### src/rtl/periph_bus_arbiter.sv
`default_nettype none
// ============================================================================
// Module   : periph_bus_arbiter
// Purpose  : Shares the single peripheral data bus (DM, Timer0, Timer1 behind
//            the bridge) between two masters: M0 (CPU data port) and M1
//            (auxiliary master: DMA / debug loader). Round-robin grant,
//            per-region wait-state sequencing, req/ack handshake and
//            read-data capture.
//
// Parameters:
//   WAIT_DM   extra ACCESS cycles for the DM region        (default 0)
//   WAIT_TMR  extra ACCESS cycles for Timer0/Timer1         (default 1)
//   CNT_W     wait counter width; WAIT_* must be < 2**CNT_W (default 4)
//
// Ports:
//   clk, reset                 clock, asynchronous active-high reset
//   m{0,1}_req                 request, held until the matching ack
//   m{0,1}_addr/wdata/byteen   byte address, write data, byte enables
//                              (byteen == 0 means read)
//   m{0,1}_ack                 one-cycle completion pulse
//   m{0,1}_rdata               read data, non-zero only in the ack cycle
//   m{0,1}_err                 bus-error pulse alongside ack on unmapped
//                              accesses (ARB_BUSERR_EN builds only, else 0)
//   s_valid/addr/wdata/byteen  bridge-side transaction
//   s_rdata                    bridge read mux
//
// Build option:
//   ARB_BUSERR_EN  when defined, unmapped accesses raise m*_err with the ack
//                  and the first unmapped address is held in a sticky
//                  register until reset. Undefined: m*_err tied to 0.
//
// Revision : 1.0  initial release
// ============================================================================
module periph_bus_arbiter #(
  parameter int WAIT_DM  = 0,
  parameter int WAIT_TMR = 1,
  parameter int CNT_W    = 4
) (
  input  logic        clk,
  input  logic        reset,
  // master 0 (CPU data port)
  input  logic        m0_req,
  input  logic [31:0] m0_addr,
  input  logic [31:0] m0_wdata,
  input  logic [3:0]  m0_byteen,
  output logic        m0_ack,
  output logic [31:0] m0_rdata,
  output logic        m0_err,
  // master 1 (auxiliary master)
  input  logic        m1_req,
  input  logic [31:0] m1_addr,
  input  logic [31:0] m1_wdata,
  input  logic [3:0]  m1_byteen,
  output logic        m1_ack,
  output logic [31:0] m1_rdata,
  output logic        m1_err,
  // bridge side
  output logic        s_valid,
  output logic [31:0] s_addr,
  output logic [31:0] s_wdata,
  output logic [3:0]  s_byteen,
  input  logic [31:0] s_rdata
);

  localparam logic [CNT_W-1:0] c_wait_dm  = CNT_W'(WAIT_DM);
  localparam logic [CNT_W-1:0] c_wait_tmr = CNT_W'(WAIT_TMR);
  localparam logic [CNT_W-1:0] c_cnt_one  = CNT_W'(1);

  typedef enum logic [1:0] {
    ST_IDLE   = 2'd0,
    ST_ACCESS = 2'd1,
    ST_RESP   = 2'd2
  } state_t;

  // --------------------------------------------------------------------------
  // Region decode
  // --------------------------------------------------------------------------
  function automatic logic in_dm(input logic [31:0] a);
    return (a <= 32'h0000_2FFF);
  endfunction

  function automatic logic in_tmr(input logic [31:0] a);
    return ((a >= 32'h0000_7F00) && (a <= 32'h0000_7F0B)) ||
           ((a >= 32'h0000_7F10) && (a <= 32'h0000_7F1B));
  endfunction

  // --------------------------------------------------------------------------
  // State
  // --------------------------------------------------------------------------
  state_t           state_q,    state_d;
  logic [CNT_W-1:0] cnt_q,      cnt_d;
  logic [CNT_W-1:0] wait_q,     wait_d;
  logic             last_q,     last_d;     // id of the last master served
  logic             id_q,       id_d;       // id of the granted master
  logic [31:0]      addr_q,     addr_d;
  logic [31:0]      wdata_q,    wdata_d;
  logic [3:0]       byteen_q,   byteen_d;

  // registered outputs
  logic             s_valid_q,  s_valid_d;
  logic [3:0]       s_byteen_q, s_byteen_d;
  logic [31:0]      s_addr_q,   s_addr_d;
  logic [31:0]      s_wdata_q,  s_wdata_d;
  logic             m0_ack_q,   m0_ack_d;
  logic             m1_ack_q,   m1_ack_d;
  logic [31:0]      m0_rdata_q, m0_rdata_d;
  logic [31:0]      m1_rdata_q, m1_rdata_d;

  // --------------------------------------------------------------------------
  // Grant selection (only consulted in IDLE)
  // --------------------------------------------------------------------------
  logic        gnt_any;
  logic        gnt_id;
  logic [31:0] sel_addr;
  logic [31:0] sel_wdata;
  logic [3:0]  sel_byteen;
  logic        sel_is_dm;
  logic        sel_mapped;
  logic [31:0] cap_rdata;

  assign gnt_any    = m0_req | m1_req;
  // On a tie the master that was not served last wins; last resets to 1 so
  // M0 takes the first tie after reset.
  assign gnt_id     = (m0_req & m1_req) ? ~last_q : m1_req;
  assign sel_addr   = gnt_id ? m1_addr   : m0_addr;
  assign sel_wdata  = gnt_id ? m1_wdata  : m0_wdata;
  assign sel_byteen = gnt_id ? m1_byteen : m0_byteen;
  assign sel_is_dm  = in_dm(sel_addr);
  assign sel_mapped = sel_is_dm | in_tmr(sel_addr);

  // Writes return zero; reads take the bridge mux in the final ACCESS cycle.
  assign cap_rdata  = (byteen_q == 4'b0000) ? s_rdata : 32'h0000_0000;

  // --------------------------------------------------------------------------
  // Next-state logic
  // --------------------------------------------------------------------------
  always_comb begin
    state_d    = state_q;
    cnt_d      = cnt_q;
    wait_d     = wait_q;
    last_d     = last_q;
    id_d       = id_q;
    addr_d     = addr_q;
    wdata_d    = wdata_q;
    byteen_d   = byteen_q;
    // bus address/data hold their last values between transfers
    s_addr_d   = s_addr_q;
    s_wdata_d  = s_wdata_q;
    // strobes and response data default to zero
    s_valid_d  = 1'b0;
    s_byteen_d = 4'b0000;
    m0_ack_d   = 1'b0;
    m1_ack_d   = 1'b0;
    m0_rdata_d = 32'h0000_0000;
    m1_rdata_d = 32'h0000_0000;

    case (state_q)
      ST_IDLE: begin
        if (gnt_any) begin
          id_d     = gnt_id;
          addr_d   = sel_addr;
          wdata_d  = sel_wdata;
          byteen_d = sel_byteen;
          wait_d   = sel_is_dm ? c_wait_dm : c_wait_tmr;
          cnt_d    = '0;
          if (sel_mapped) begin
            state_d    = ST_ACCESS;
            s_valid_d  = 1'b1;
            s_byteen_d = sel_byteen;
            s_addr_d   = sel_addr;
            s_wdata_d  = sel_wdata;
          end else begin
            // Unmapped: skip the bus entirely, respond next cycle with zero.
            state_d  = ST_RESP;
            m0_ack_d = ~gnt_id;
            m1_ack_d = gnt_id;
          end
        end
      end

      ST_ACCESS: begin
        if (cnt_q == wait_q) begin
          state_d = ST_RESP;
          if (id_q) begin
            m1_ack_d   = 1'b1;
            m1_rdata_d = cap_rdata;
          end else begin
            m0_ack_d   = 1'b1;
            m0_rdata_d = cap_rdata;
          end
        end else begin
          // Byte enables are re-presented on every wait cycle; the
          // peripherals tolerate repeated identical writes.
          cnt_d      = cnt_q + c_cnt_one;
          s_valid_d  = 1'b1;
          s_byteen_d = byteen_q;
        end
      end

      ST_RESP: begin
        last_d  = id_q;
        state_d = ST_IDLE;
      end

      default: begin
        state_d = ST_IDLE;
      end
    endcase
  end

  // --------------------------------------------------------------------------
  // Registers
  // --------------------------------------------------------------------------
  always_ff @(posedge clk or posedge reset) begin
    if (reset) begin
      state_q    <= ST_IDLE;
      cnt_q      <= '0;
      wait_q     <= '0;
      last_q     <= 1'b1;
      id_q       <= 1'b0;
      addr_q     <= 32'h0000_0000;
      wdata_q    <= 32'h0000_0000;
      byteen_q   <= 4'b0000;
      s_valid_q  <= 1'b0;
      s_byteen_q <= 4'b0000;
      s_addr_q   <= 32'h0000_0000;
      s_wdata_q  <= 32'h0000_0000;
      m0_ack_q   <= 1'b0;
      m1_ack_q   <= 1'b0;
      m0_rdata_q <= 32'h0000_0000;
      m1_rdata_q <= 32'h0000_0000;
    end else begin
      state_q    <= state_d;
      cnt_q      <= cnt_d;
      wait_q     <= wait_d;
      last_q     <= last_d;
      id_q       <= id_d;
      addr_q     <= addr_d;
      wdata_q    <= wdata_d;
      byteen_q   <= byteen_d;
      s_valid_q  <= s_valid_d;
      s_byteen_q <= s_byteen_d;
      s_addr_q   <= s_addr_d;
      s_wdata_q  <= s_wdata_d;
      m0_ack_q   <= m0_ack_d;
      m1_ack_q   <= m1_ack_d;
      m0_rdata_q <= m0_rdata_d;
      m1_rdata_q <= m1_rdata_d;
    end
  end

  assign s_valid  = s_valid_q;
  assign s_byteen = s_byteen_q;
  assign s_addr   = s_addr_q;
  assign s_wdata  = s_wdata_q;
  assign m0_ack   = m0_ack_q;
  assign m1_ack   = m1_ack_q;
  assign m0_rdata = m0_rdata_q;
  assign m1_rdata = m1_rdata_q;

  // --------------------------------------------------------------------------
  // Optional bus-error reporting
  // --------------------------------------------------------------------------
`ifdef ARB_BUSERR_EN
  logic        unmapped_hit;
  logic        m0_err_q,   m0_err_d;
  logic        m1_err_q,   m1_err_d;
  logic        err_seen_q, err_seen_d;
  logic [31:0] err_addr_q, err_addr_d;

  // The error pulse is timed to coincide with the ack that the IDLE->RESP
  // shortcut produces for an unmapped grant.
  assign unmapped_hit = (state_q == ST_IDLE) && gnt_any && !sel_mapped;

  always_comb begin
    m0_err_d   = unmapped_hit & ~gnt_id;
    m1_err_d   = unmapped_hit &  gnt_id;
    err_seen_d = err_seen_q;
    err_addr_d = err_addr_q;
    // Sticky: only the first offending address is kept.
    if (unmapped_hit && !err_seen_q) begin
      err_seen_d = 1'b1;
      err_addr_d = sel_addr;
    end
  end

  always_ff @(posedge clk or posedge reset) begin
    if (reset) begin
      m0_err_q   <= 1'b0;
      m1_err_q   <= 1'b0;
      err_seen_q <= 1'b0;
      err_addr_q <= 32'h0000_0000;
    end else begin
      m0_err_q   <= m0_err_d;
      m1_err_q   <= m1_err_d;
      err_seen_q <= err_seen_d;
      err_addr_q <= err_addr_d;
    end
  end

  assign m0_err = m0_err_q;
  assign m1_err = m1_err_q;
`else
  assign m0_err = 1'b0;
  assign m1_err = 1'b0;
`endif

endmodule
`default_nettype wire
### config.mk
export PLATFORM = ihp-sg13g2
export DESIGN_NAME = periph_bus_arbiter
export DESIGN_NICKNAME = d
export VERILOG_FILES = /design/src/rtl/periph_bus_arbiter.sv
export SDC_FILE = /design/constraint.sdc
export NUM_CORES = 1
export LEC_CHECK = 0
export ABC_AREA = 0
export BUFFER_PORTS_ARGS = -buffer_cell sg13g2_buf_4
export CAP_MARGIN = 20
export CORE_UTILIZATION = 52
export CTS_CLUSTER_DIAMETER = 60
export DETAILED_ROUTE_END_ITERATION = 10
export GPL_TIMING_DRIVEN = 0
export HOLD_SLACK_MARGIN = 0.1
export PLACE_DENSITY_LB_ADDON = 0.05
export SLEW_MARGIN = 20
export SYNTH_ARGS = -nofsm -noshare
export SYNTH_HDL_FRONTEND = slang
export SYNTH_SLANG_ARGS = --single-unit
### constraint.sdc
create_clock -name clk -period 7.75 [get_ports clk]
set_input_delay 1.55 -clock clk [delete_from_list [all_inputs] [get_ports clk]]
set_output_delay 1.55 -clock clk [all_outputs]
set_load 0.02 [all_outputs]
==> flow_summary_export.csv, run 1 <==
group,metric,value,unit
timing,max_freq,0.346,GHz
clocking,h-tree-depth,5,
outcome,violations,"max-fanout violations",
min_path,min-delay-path-class,"reg2reg",
clocking,post_cts_resize_count,0,
yosys,synth_mux_area_frac,0.165,
clocking,cts-root-buf,"buf_8",
yosys,synth_comb_area_leader,"multiplexers",
placement,place_hpwl,23900,um
floorplan,dieHeight,183,um
yosys,synth-compound-area-share,0.0194,
floorplan,initial_core_util,0.537,
yosys,syn_area_per_cell,23.7,um^2
clocking,cts_buffers,49,
clocking,clockBufferDepth,3,
pwr,leakagePower,419,nW
floorplan,die_x,183,um
run,drv_cap,0,
floorplan,ios,309,
clocking,cts_setup_buffers,0,
placement,postPlaceCellArea,16100,um^2
floorplan,dieArea,33300,um^2
clocking,numClockSinks,148,
yosys,yosys.cell_types.count,29,
clocking,hold_buffers,0,
drt,first_pass_iters,4,
grt,grt_pass1_vias,5585,
timing,skew,10.2,ps
grt,overflow,0,
layout,area_growth,56.3,%
pwr,ir_worst_vdd,1.66,mV
drt,drt_iter0_drc,286,
yosys,seq_area_frac_synth,0.640,
timing,fin_crit,2890,ps
layout,fillers,647,
timing,finalSetupTns,0,ps
critical_path,cp_max_fo,8,
critical_path,critPathRequiredTime,8000,ps
floorplan,rows,38,
floorplan,core-area,21100,um^2
grt,grt_pass1_wl,45900,um
grt,grt_use_total,0.126,
clocking,cts_tree,"built",
timing,drv_fanout,1,
critical_path,critPathCaptureType,"register",
placement,gp_congestion,0.591,
clocking,clk_pin_slew,30,ps
layout,n_antenna_cell,0,
yosys,netlist_instances,478,
yosys,syn-cell-area,11300,um^2
drt,drt_wl_total,31400,um
critical_path,arrival,3140,ps
yosys,synth_ff_type,"dfrbpq_1",
placement,port_buffers,306,
drt,wl_per_cell,35.1,um
floorplan,nWellTaps,0,
yosys,synth-seq-cells,148,
timing,rsz0062_at_grt,"no",
yosys,synth_simple_gate_area_share,0.129,
timing,slew_violations,0,
critical_path,critical_path_class,"in2reg",
timing,setup_viol,0,
yosys,yosysWarnings,1,
drt,vias,5064,
drt,drc,0,
layout,final_area,17700,um^2
grt,antenna_found_initial,0,
yosys,synthXorXnorAreaFrac,0.00512,
pwr,p_per_area,118,nW/um^2
layout,drive_gt1_frac,0.416,
clocking,clk_latency,370,ps
timing,fin_crit_sh,0.373,
critical_path,critPathLaunchType,"primary input",
timing,finalHoldViolCount,0,
layout,nNetsFinal,1057,
timing,max-slew-margin-rel,0.886,
timing,tightest_slew,286,ps
outcome,outcome,"finished with violations",
grt,grt_max_degree,17,
drt,antenna_left,0,
drt,routed_via_density,5.66,
## worst paths after layout
check                      cells after the start                   start                      to  slack (ps)
hold / removal                                 1  s_addr[31]$_DFFE_PP0P_  s_addr[31]$_DFFE_PP0P_         280
hold reg to reg                                1  s_addr[31]$_DFFE_PP0P_  s_addr[31]$_DFFE_PP0P_         280
max in group asynchronous                      7                   reset  m1_rdata[28]$_DFF_PP0_        5190
setup reg to reg                              10      last_q$_DFFE_PP1P_   s_addr[7]$_DFFE_PP0P_        5860
setup / recovery                              11                  m0_req   s_addr[7]$_DFFE_PP0P_        4860
min in group asynchronous                      4                   reset  s_wdata[8]$_DFFE_PP0P_        1650
## metrics by stage
stage | worst slack [ps] | utilization | total power [W] | std cells | hold slack [ps]
after CTS | 4860 | 0.839 | 0.00209 | 895 | 279
after floorplan | 3470 | - | 0.00113 | 479 | 282
after global placement | 2690 | 0.748 | 0.00119 | 785 | 267
after global routing | 4720 | 0.839 | 0.00214 | 895 | 290
final | 4860 | 0.839 | 0.00208 | 895 | 275
after detailed placement | 4480 | 0.765 | 0.00120 | 834 | 269
## sequential cells by signal (all words and copies together) (netlist names), 2 cells and up
register	count
m0_rdata	32
m1_rdata	32
s_addr	32
s_wdata	32
byteen_q	4
cnt_q	4
s_byteen	4
state_q	2
## logic make-up (layout without fill, tap and decap cells)
| family | count (synthesis) | count (layout) |
|---|---|---|
| buffers and inverters | 32 | 448 |
| AOI/OAI and AO/OA | 20 | 20 |
| other | 1 | 2 |
| xor gates and xnor gates | 4 | 4 |
| and+or+nand+nor | 170 | 170 |
| DFF | 148 | 148 |
| muxes | 103 | 103 |
## final cells by class
cell class              count  area (um^2)  share of cell area
repair buffers            355         4800               0.271
inverters                   4         21.8             0.00123
multi-input cells         297         3610               0.204
flip-flops and latches    148         7250               0.410
clock buffers              49         1500              0.0850
tie cells                   2         14.5            0.000820
clock inverters            12         65.3             0.00369
plain buffers              28          441              0.0249
## critical path: stages
cell	delay (ps)
buf_4	60
nand2b_2	50
and2_1	100
buf_4	100
buf_1	190
a221oi_1	170
a221oi_1	210
buf_8	170
buf_16	90
buf_1	220
mux2_1	220
## cell usage in the layout (no fill, tap or decap), types with 5 or more instances in the layout
cell type	n
buf_4	308
dfrbpq_1	148
mux2_1	103
nor2_1	70
buf_1	68
nand2_1	42
buf_8	35
buf_16	21
nor2b_1	19
inv_1	16
and2_1	8
nor4_2	7
o21ai_1	6
a21o_1	5
## layer usage
metal,GRT usage,share of wire,up-vias,wire length [um]
Metal5,0,0,-,0
Metal4,0.00189,0.020,0,636
Metal3,0.192,0.44,86,13800
Metal2,0.326,0.54,2419,17000
Metal1,-,-,2559,-
## cells in the mapped netlist (5+ instances only)
| master | instances | area (um^2) |
|---|---|---|
| nor2b_1 | 19 | 172 |
| mux2_1 | 103 | 1870 |
| nor4_2 | 7 | 152 |
| nor2_1 | 70 | 508 |
| o21ai_1 | 6 | 54.4 |
| buf_16 | 5 | 227 |
| buf_1 | 19 | 138 |
| a21o_1 | 5 | 63.5 |
| and2_1 | 8 | 72.6 |
| nand2_1 | 42 | 305 |
| dfrbpq_1 | 148 | 7250 |
## power by group
group,internal (W),switching (W),total (W)
registers,0.00105,0.00000443,0.00105
clock network,0.000616,0.000277,0.000893
logic,0.0000824,0.0000582,0.000141
total,0.00174,0.000339,0.00208
Note: power is estimated with default switching activity, not from simulation.
==> inputs of run 2 (changes only) <==
Settings changed: CORE_UTILIZATION 52 to 48.
Clock period 7.75 ns to 2.8 ns, I/O delays scaled along.
==> flow_summary_export.csv, run 2 (same netlist as run 1, synthesis figures left out) <==
group,metric,value,unit
outcome,outcome,"finished with violations",
outcome,violations,"max-fanout violations",
drt,drt_iter0_drc,246,
drt,vias,4900,
timing,rsz0062_at_grt,"no",
grt,antenna_found_initial,0,
clocking,clockBufferDepth,3,
placement,port_buffers,306,
layout,final_cells,895,
critical_path,path_buf_inv,5,
clocking,cts-root-buf,"buf_8",
clocking,numClockSinks,148,
pwr,ir_worst_vdd,5.52,mV
floorplan,rows,40,
critical_path,reg2reg_depth,10,
layout,nNetsFinal,1057,
grt,grt_pass1_wl,43700,um
drt,drc,0,
floorplan,dieArea,35600,um^2
floorplan,dieHeight,189,um
floorplan,die_x,189,um
critical_path,critPathLaunchType,"register",
timing,setup_viol,0,
critical_path,r2r_start,"last_q$_DFFE_PP1P_",
floorplan,core-area,23200,um^2
timing,skew,6.28,ps
critical_path,arrival,2140,ps
grt,grt_max_degree,17,
min_path,hold_end,"s_addr[18]$_DFFE_PP0P_",
layout,n_antenna_cell,0,
clocking,clk_pin_slew,30,ps
critical_path,critPathSlowestCell,"a221oi_1",
floorplan,ios,309,
floorplan,nWellTaps,0,
timing,slew_violations,0,
pwr,p_per_area,324,nW/um^2
layout,area_growth,56.3,%
run,drv_cap,0,
timing,fin_crit,1890,ps
placement,dp_cells,834,
layout,drive_gt1_frac,0.417,
grt,grt_use_total,0.112,
floorplan,initial_core_util,0.489,
layout,fillers,881,
layout,layout_commonest_cell,"buf_4",
drt,routed_via_density,5.47,
timing,tightest_slew,290,ps
min_path,min-delay-path-class,"reg2reg",
clocking,post_cts_resize_count,0,
critical_path,max_stage_delay,240,ps
clocking,h-tree-depth,5,
critical_path,path_cells,"nand2b_2 -> and2_1 -> buf_4 -> buf_1 -> nand3_1 -> a221oi_1 -> buf_8 -> buf_16 -> buf_1 -> mux2_1",
grt,grt_pass1_vias,5434,
clocking,clk_latency,360,ps
critical_path,cp_max_fo,8,
critical_path,rr_endpoint,"s_addr[1]$_DFFE_PP0P_",
drt,drt-metal2-wl,16000,um
timing,max_freq,0.528,GHz
drt,dr_wl_metal3,13300,um
clocking,cts_buffers,49,
critical_path,critical_path.most_common_cell,"buf_1",
pwr,leakagePower,533,nW
min_path,min_from,"s_addr[18]$_DFFE_PP0P_",
timing,max-slew-margin-rel,0.884,
grt,overflow,0,
placement,gp_congestion,0.616,
drt,wl_metal4,425,um
timing,finalSetupTns,0,ps
critical_path,cpLargestDelayFamily,"buffers and inverters",
critical_path,critical_path_class,"reg2reg",
clocking,cts_tree,"built",
critical_path,critPathRequiredTime,3040,ps
clocking,hold_buffers,0,
min_path,holdPathStages,1,
placement,place_hpwl,24100,um
timing,drv_fanout,1,
timing,finalHoldViolCount,0,
timing,fin_crit_sh,0.676,
critical_path,critPathCaptureType,"register",
clocking,cts_setup_buffers,0,
critical_path,r2r_slack,910,ps
drt,antenna_left,0,
drt,first_pass_iters,4,
drt,wl_per_cell,33.2,um
drt,drt_wl_total,29700,um
layout,final_cell_mix,"buf_4, dfrbpq_1, mux2_1",
[run 2: worst max path at each step]
stage                             from                 endpoint  slack [ps]  cells after the start
global placement                 reset   m0_rdata[24]$_DFF_PP0_         280                      2
floorplan                        reset  byteen_q[0]$_DFFE_PP0P_         740                      1
global route        last_q$_DFFE_PP1P_    s_addr[1]$_DFFE_PP0P_         740                     10
finish              last_q$_DFFE_PP1P_    s_addr[1]$_DFFE_PP0P_         910                     10
CTS                 last_q$_DFFE_PP1P_    s_addr[1]$_DFFE_PP0P_         890                     10
detailed placement              m0_req    s_addr[1]$_DFFE_PP0P_         530                     11
[run 2: final cells by class]
class                      instances  area, um^2  share of cell area
inverter                           4        23.6             0.00133
buffer                            28         441              0.0249
multi-input combinational        297        3610               0.204
sequential                       148        7250               0.410
timing repair buffer             355        4800               0.271
clock inverter                    12        65.3             0.00369
tie                                2        14.5            0.000820
clock buffer                      49        1500              0.0850
[run 2: power by group]
part / switching (W) / internal, W
combinational: 0.000155 / 0.000228
sequential: 0.0000124 / 0.00289
clock: 0.000746 / 0.00170
total: 0.000914 / 0.00483
[run 2: metrics by stage]
step / utilization / power (W) / area [um^2] / hold slack [ps] / setup slack (ps)
after global routing: 0.765 / 0.00590 / 17700 / 285 / 740
after CTS: 0.765 / 0.00576 / 17700 / 277 / 886
final: 0.765 / 0.00574 / 17700 / 275 / 906
after floorplan: - / 0.00311 / 11300 / 282 / 745
after global placement: 0.682 / 0.00329 / 15800 / 269 / 277
after detailed placement: 0.697 / 0.00331 / 16100 / 269 / 527
[run 2: worst register-to-register path, delay by kind of cell, from the launching register on]
kind	cells	stage delay, ps
compound gates	1	240
flops	1	190
mux	1	210
buf+inv	5	760
simple gates	3	390
[run 2: routing by layer]
layer	vias to the layer above	global-route usage	share of wire
Metal1	2556	-	-
Metal5	-	0	0
Metal4	0	0	0.014
Metal3	58	0.177	0.45
Metal2	2286	0.282	0.54
==> inputs of run 3 (changes only) <==
Clock period 2.8 ns to 1.9 ns, I/O delays scaled along.
==> flow_summary_export.csv, run 3 (same netlist as run 1, synthesis figures left out) <==
group,metric,value,unit
outcome,outcome,"finished with violations",
outcome,violations,"max-fanout violations",
timing,rsz0062_at_grt,"no",
critical_path,rr_endpoint,"s_addr[1]$_DFFE_PP0P_",
floorplan,dieHeight,189,um
layout,n_antenna_cell,0,
critical_path,max_stage_delay,230,ps
layout,fillers,879,
drt,first_pass_iters,4,
drt,drc,0,
min_path,holdPathStages,3,
drt,vias,4909,
clocking,clk_pin_slew,30,ps
timing,fin_crit,1730,ps
critical_path,cp_max_fo,8,
pwr,p_per_area,478,nW/um^2
grt,antenna_found_initial,0,
clocking,hold_buffers,0,
floorplan,core-area,23200,um^2
drt,routed_via_density,5.48,
floorplan,nWellTaps,0,
timing,setup_slack,170,ps
critical_path,critPathCaptureType,"register",
clocking,clockBufferDepth,3,
critical_path,critPathSlowestCell,"a221oi_1",
layout,final_cell_mix,"buf_4, dfrbpq_1, mux2_1",
clocking,cts-root-buf,"buf_8",
timing,max-slew-margin-rel,0.884,
timing,slew_violations,0,
floorplan,initial_core_util,0.489,
critical_path,cpLargestDelayFamily,"buffers and inverters",
layout,seqCellArea,7250,um^2
layout,final_area,17700,um^2
drt,drt_wl_total,29800,um
layout,nNetsFinal,1057,
grt,grt_pass1_wl,43700,um
pwr,leakagePower,533,nW
timing,drv_fanout,1,
timing,finalHoldViolCount,0,
placement,place_hpwl,24100,um
min_path,hold_end,"m0_rdata[31]$_DFF_PP0_",
timing,fin_crit_sh,0.910,
clocking,cts_tree,"built",
pwr,ir_worst_vdd,8.13,mV
critical_path,critical_path.most_common_cell,"buf_2",
placement,port_buffers,306,
critical_path,critPathLaunchType,"register",
placement,gp_congestion,0.616,
layout,layout_commonest_cell,"buf_4",
critical_path,arrival,1970,ps
layout,final_cells,895,
timing,tightest_slew,291,ps
drt,drt_iter0_drc,228,
critical_path,critical_path_class,"reg2reg",
run,drv_cap,0,
timing,max_freq,0.578,GHz
timing,finalSetupTns,0,ps
min_path,min_from,"s_rdata[31]",
grt,grt_pass1_vias,5431,
critical_path,r2r_slack,170,ps
min_path,min-delay-path-class,"in2reg",
timing,holdWs,174,ps
grt,overflow,0,
drt,wl_per_cell,33.3,um
clocking,cts_buffers,49,
clocking,clk_latency,360,ps
drt,antenna_left,0,
floorplan,rows,40,
floorplan,ios,309,
layout,drive_gt1_frac,0.423,
floorplan,die_x,189,um
critical_path,path_buf_inv,5,
placement,pre_cts_ws,-193,ps
placement,dp_cells,834,
critical_path,critPathRequiredTime,2140,ps
timing,skew,6.27,ps
critical_path,path_cells,"nand2b_2 -> and2_1 -> buf_4 -> buf_2 -> nand3_1 -> a221oi_1 -> buf_8 -> buf_16 -> buf_2 -> mux2_1",
critical_path,reg2reg_depth,10,
critical_path,r2r_start,"last_q$_DFFE_PP1P_",
clocking,numClockSinks,148,
floorplan,dieArea,35600,um^2
placement,postPlaceCellArea,16100,um^2
timing,setup_viol,0,
grt,grt_max_degree,17,
layout,area_growth,56.4,%
clocking,cts_setup_buffers,0,
grt,grt_use_total,0.112,
clocking,h-tree-depth,5,
layout,multiInputGateArea,3610,um^2
## run 3: how the worst max path moves through the flow
| stage | from | end | slack, ps | cells after the start |
|---|---|---|---|---|
| after floorplan | reset | byteen_q[0]$_DFFE_PP0P_ | 20 | 1 |
| after global placement | reset | m0_rdata[24]$_DFF_PP0_ | -440 | 2 |
| after detailed placement | m0_req | s_addr[1]$_DFFE_PP0P_ | -190 | 11 |
| after CTS | last_q$_DFFE_PP1P_ | s_wdata[24]$_DFFE_PP0P_ | 2 | 10 |
| after global routing | last_q$_DFFE_PP1P_ | s_addr[1]$_DFFE_PP0P_ | 40 | 10 |
| final | last_q$_DFFE_PP1P_ | s_addr[1]$_DFFE_PP0P_ | 170 | 10 |
## run 3: area by class of cell
class | instances | share of cell area
buffer | 28 | 0.0249
clock buffer | 49 | 0.0849
clock inverter | 12 | 0.00369
inverter | 4 | 0.00133
multi-input combinational | 297 | 0.204
sequential | 148 | 0.409
tie | 2 | 0.000819
timing repair buffer | 355 | 0.271
## run 3: stage by stage
stage	util	power, W
after detailed placement	0.697	0.00488
after CTS	0.765	0.00849
after floorplan	-	0.00459
after global placement	0.682	0.00485
after global routing	0.765	0.00869
final	0.765	0.00846
## run 3: what timing repair did
item                                    in CTS  in global routing
endpoints found under the setup margin       8                 43
pin swaps                                    0                  1
resized for setup                            1                  5
## run 3: report_power, final
group          switching, W  internal, W
Sequential        0.0000184      0.00426
Clock               0.00110      0.00251
Combinational      0.000229     0.000337
## run 3: worst min-delay path, delay by kind of cell
kind | cells | cell delay [ps]
simple gates | 2 | 70
buf+inv | 1 | 60
## run 3: layer usage
layer,vias up,wire length (um),global-route usage
Metal5,-,0,0
Metal4,0,462,0
Metal3,68,13300,0.177
Metal2,2286,16000,0.282
Metal1,2555,-,-
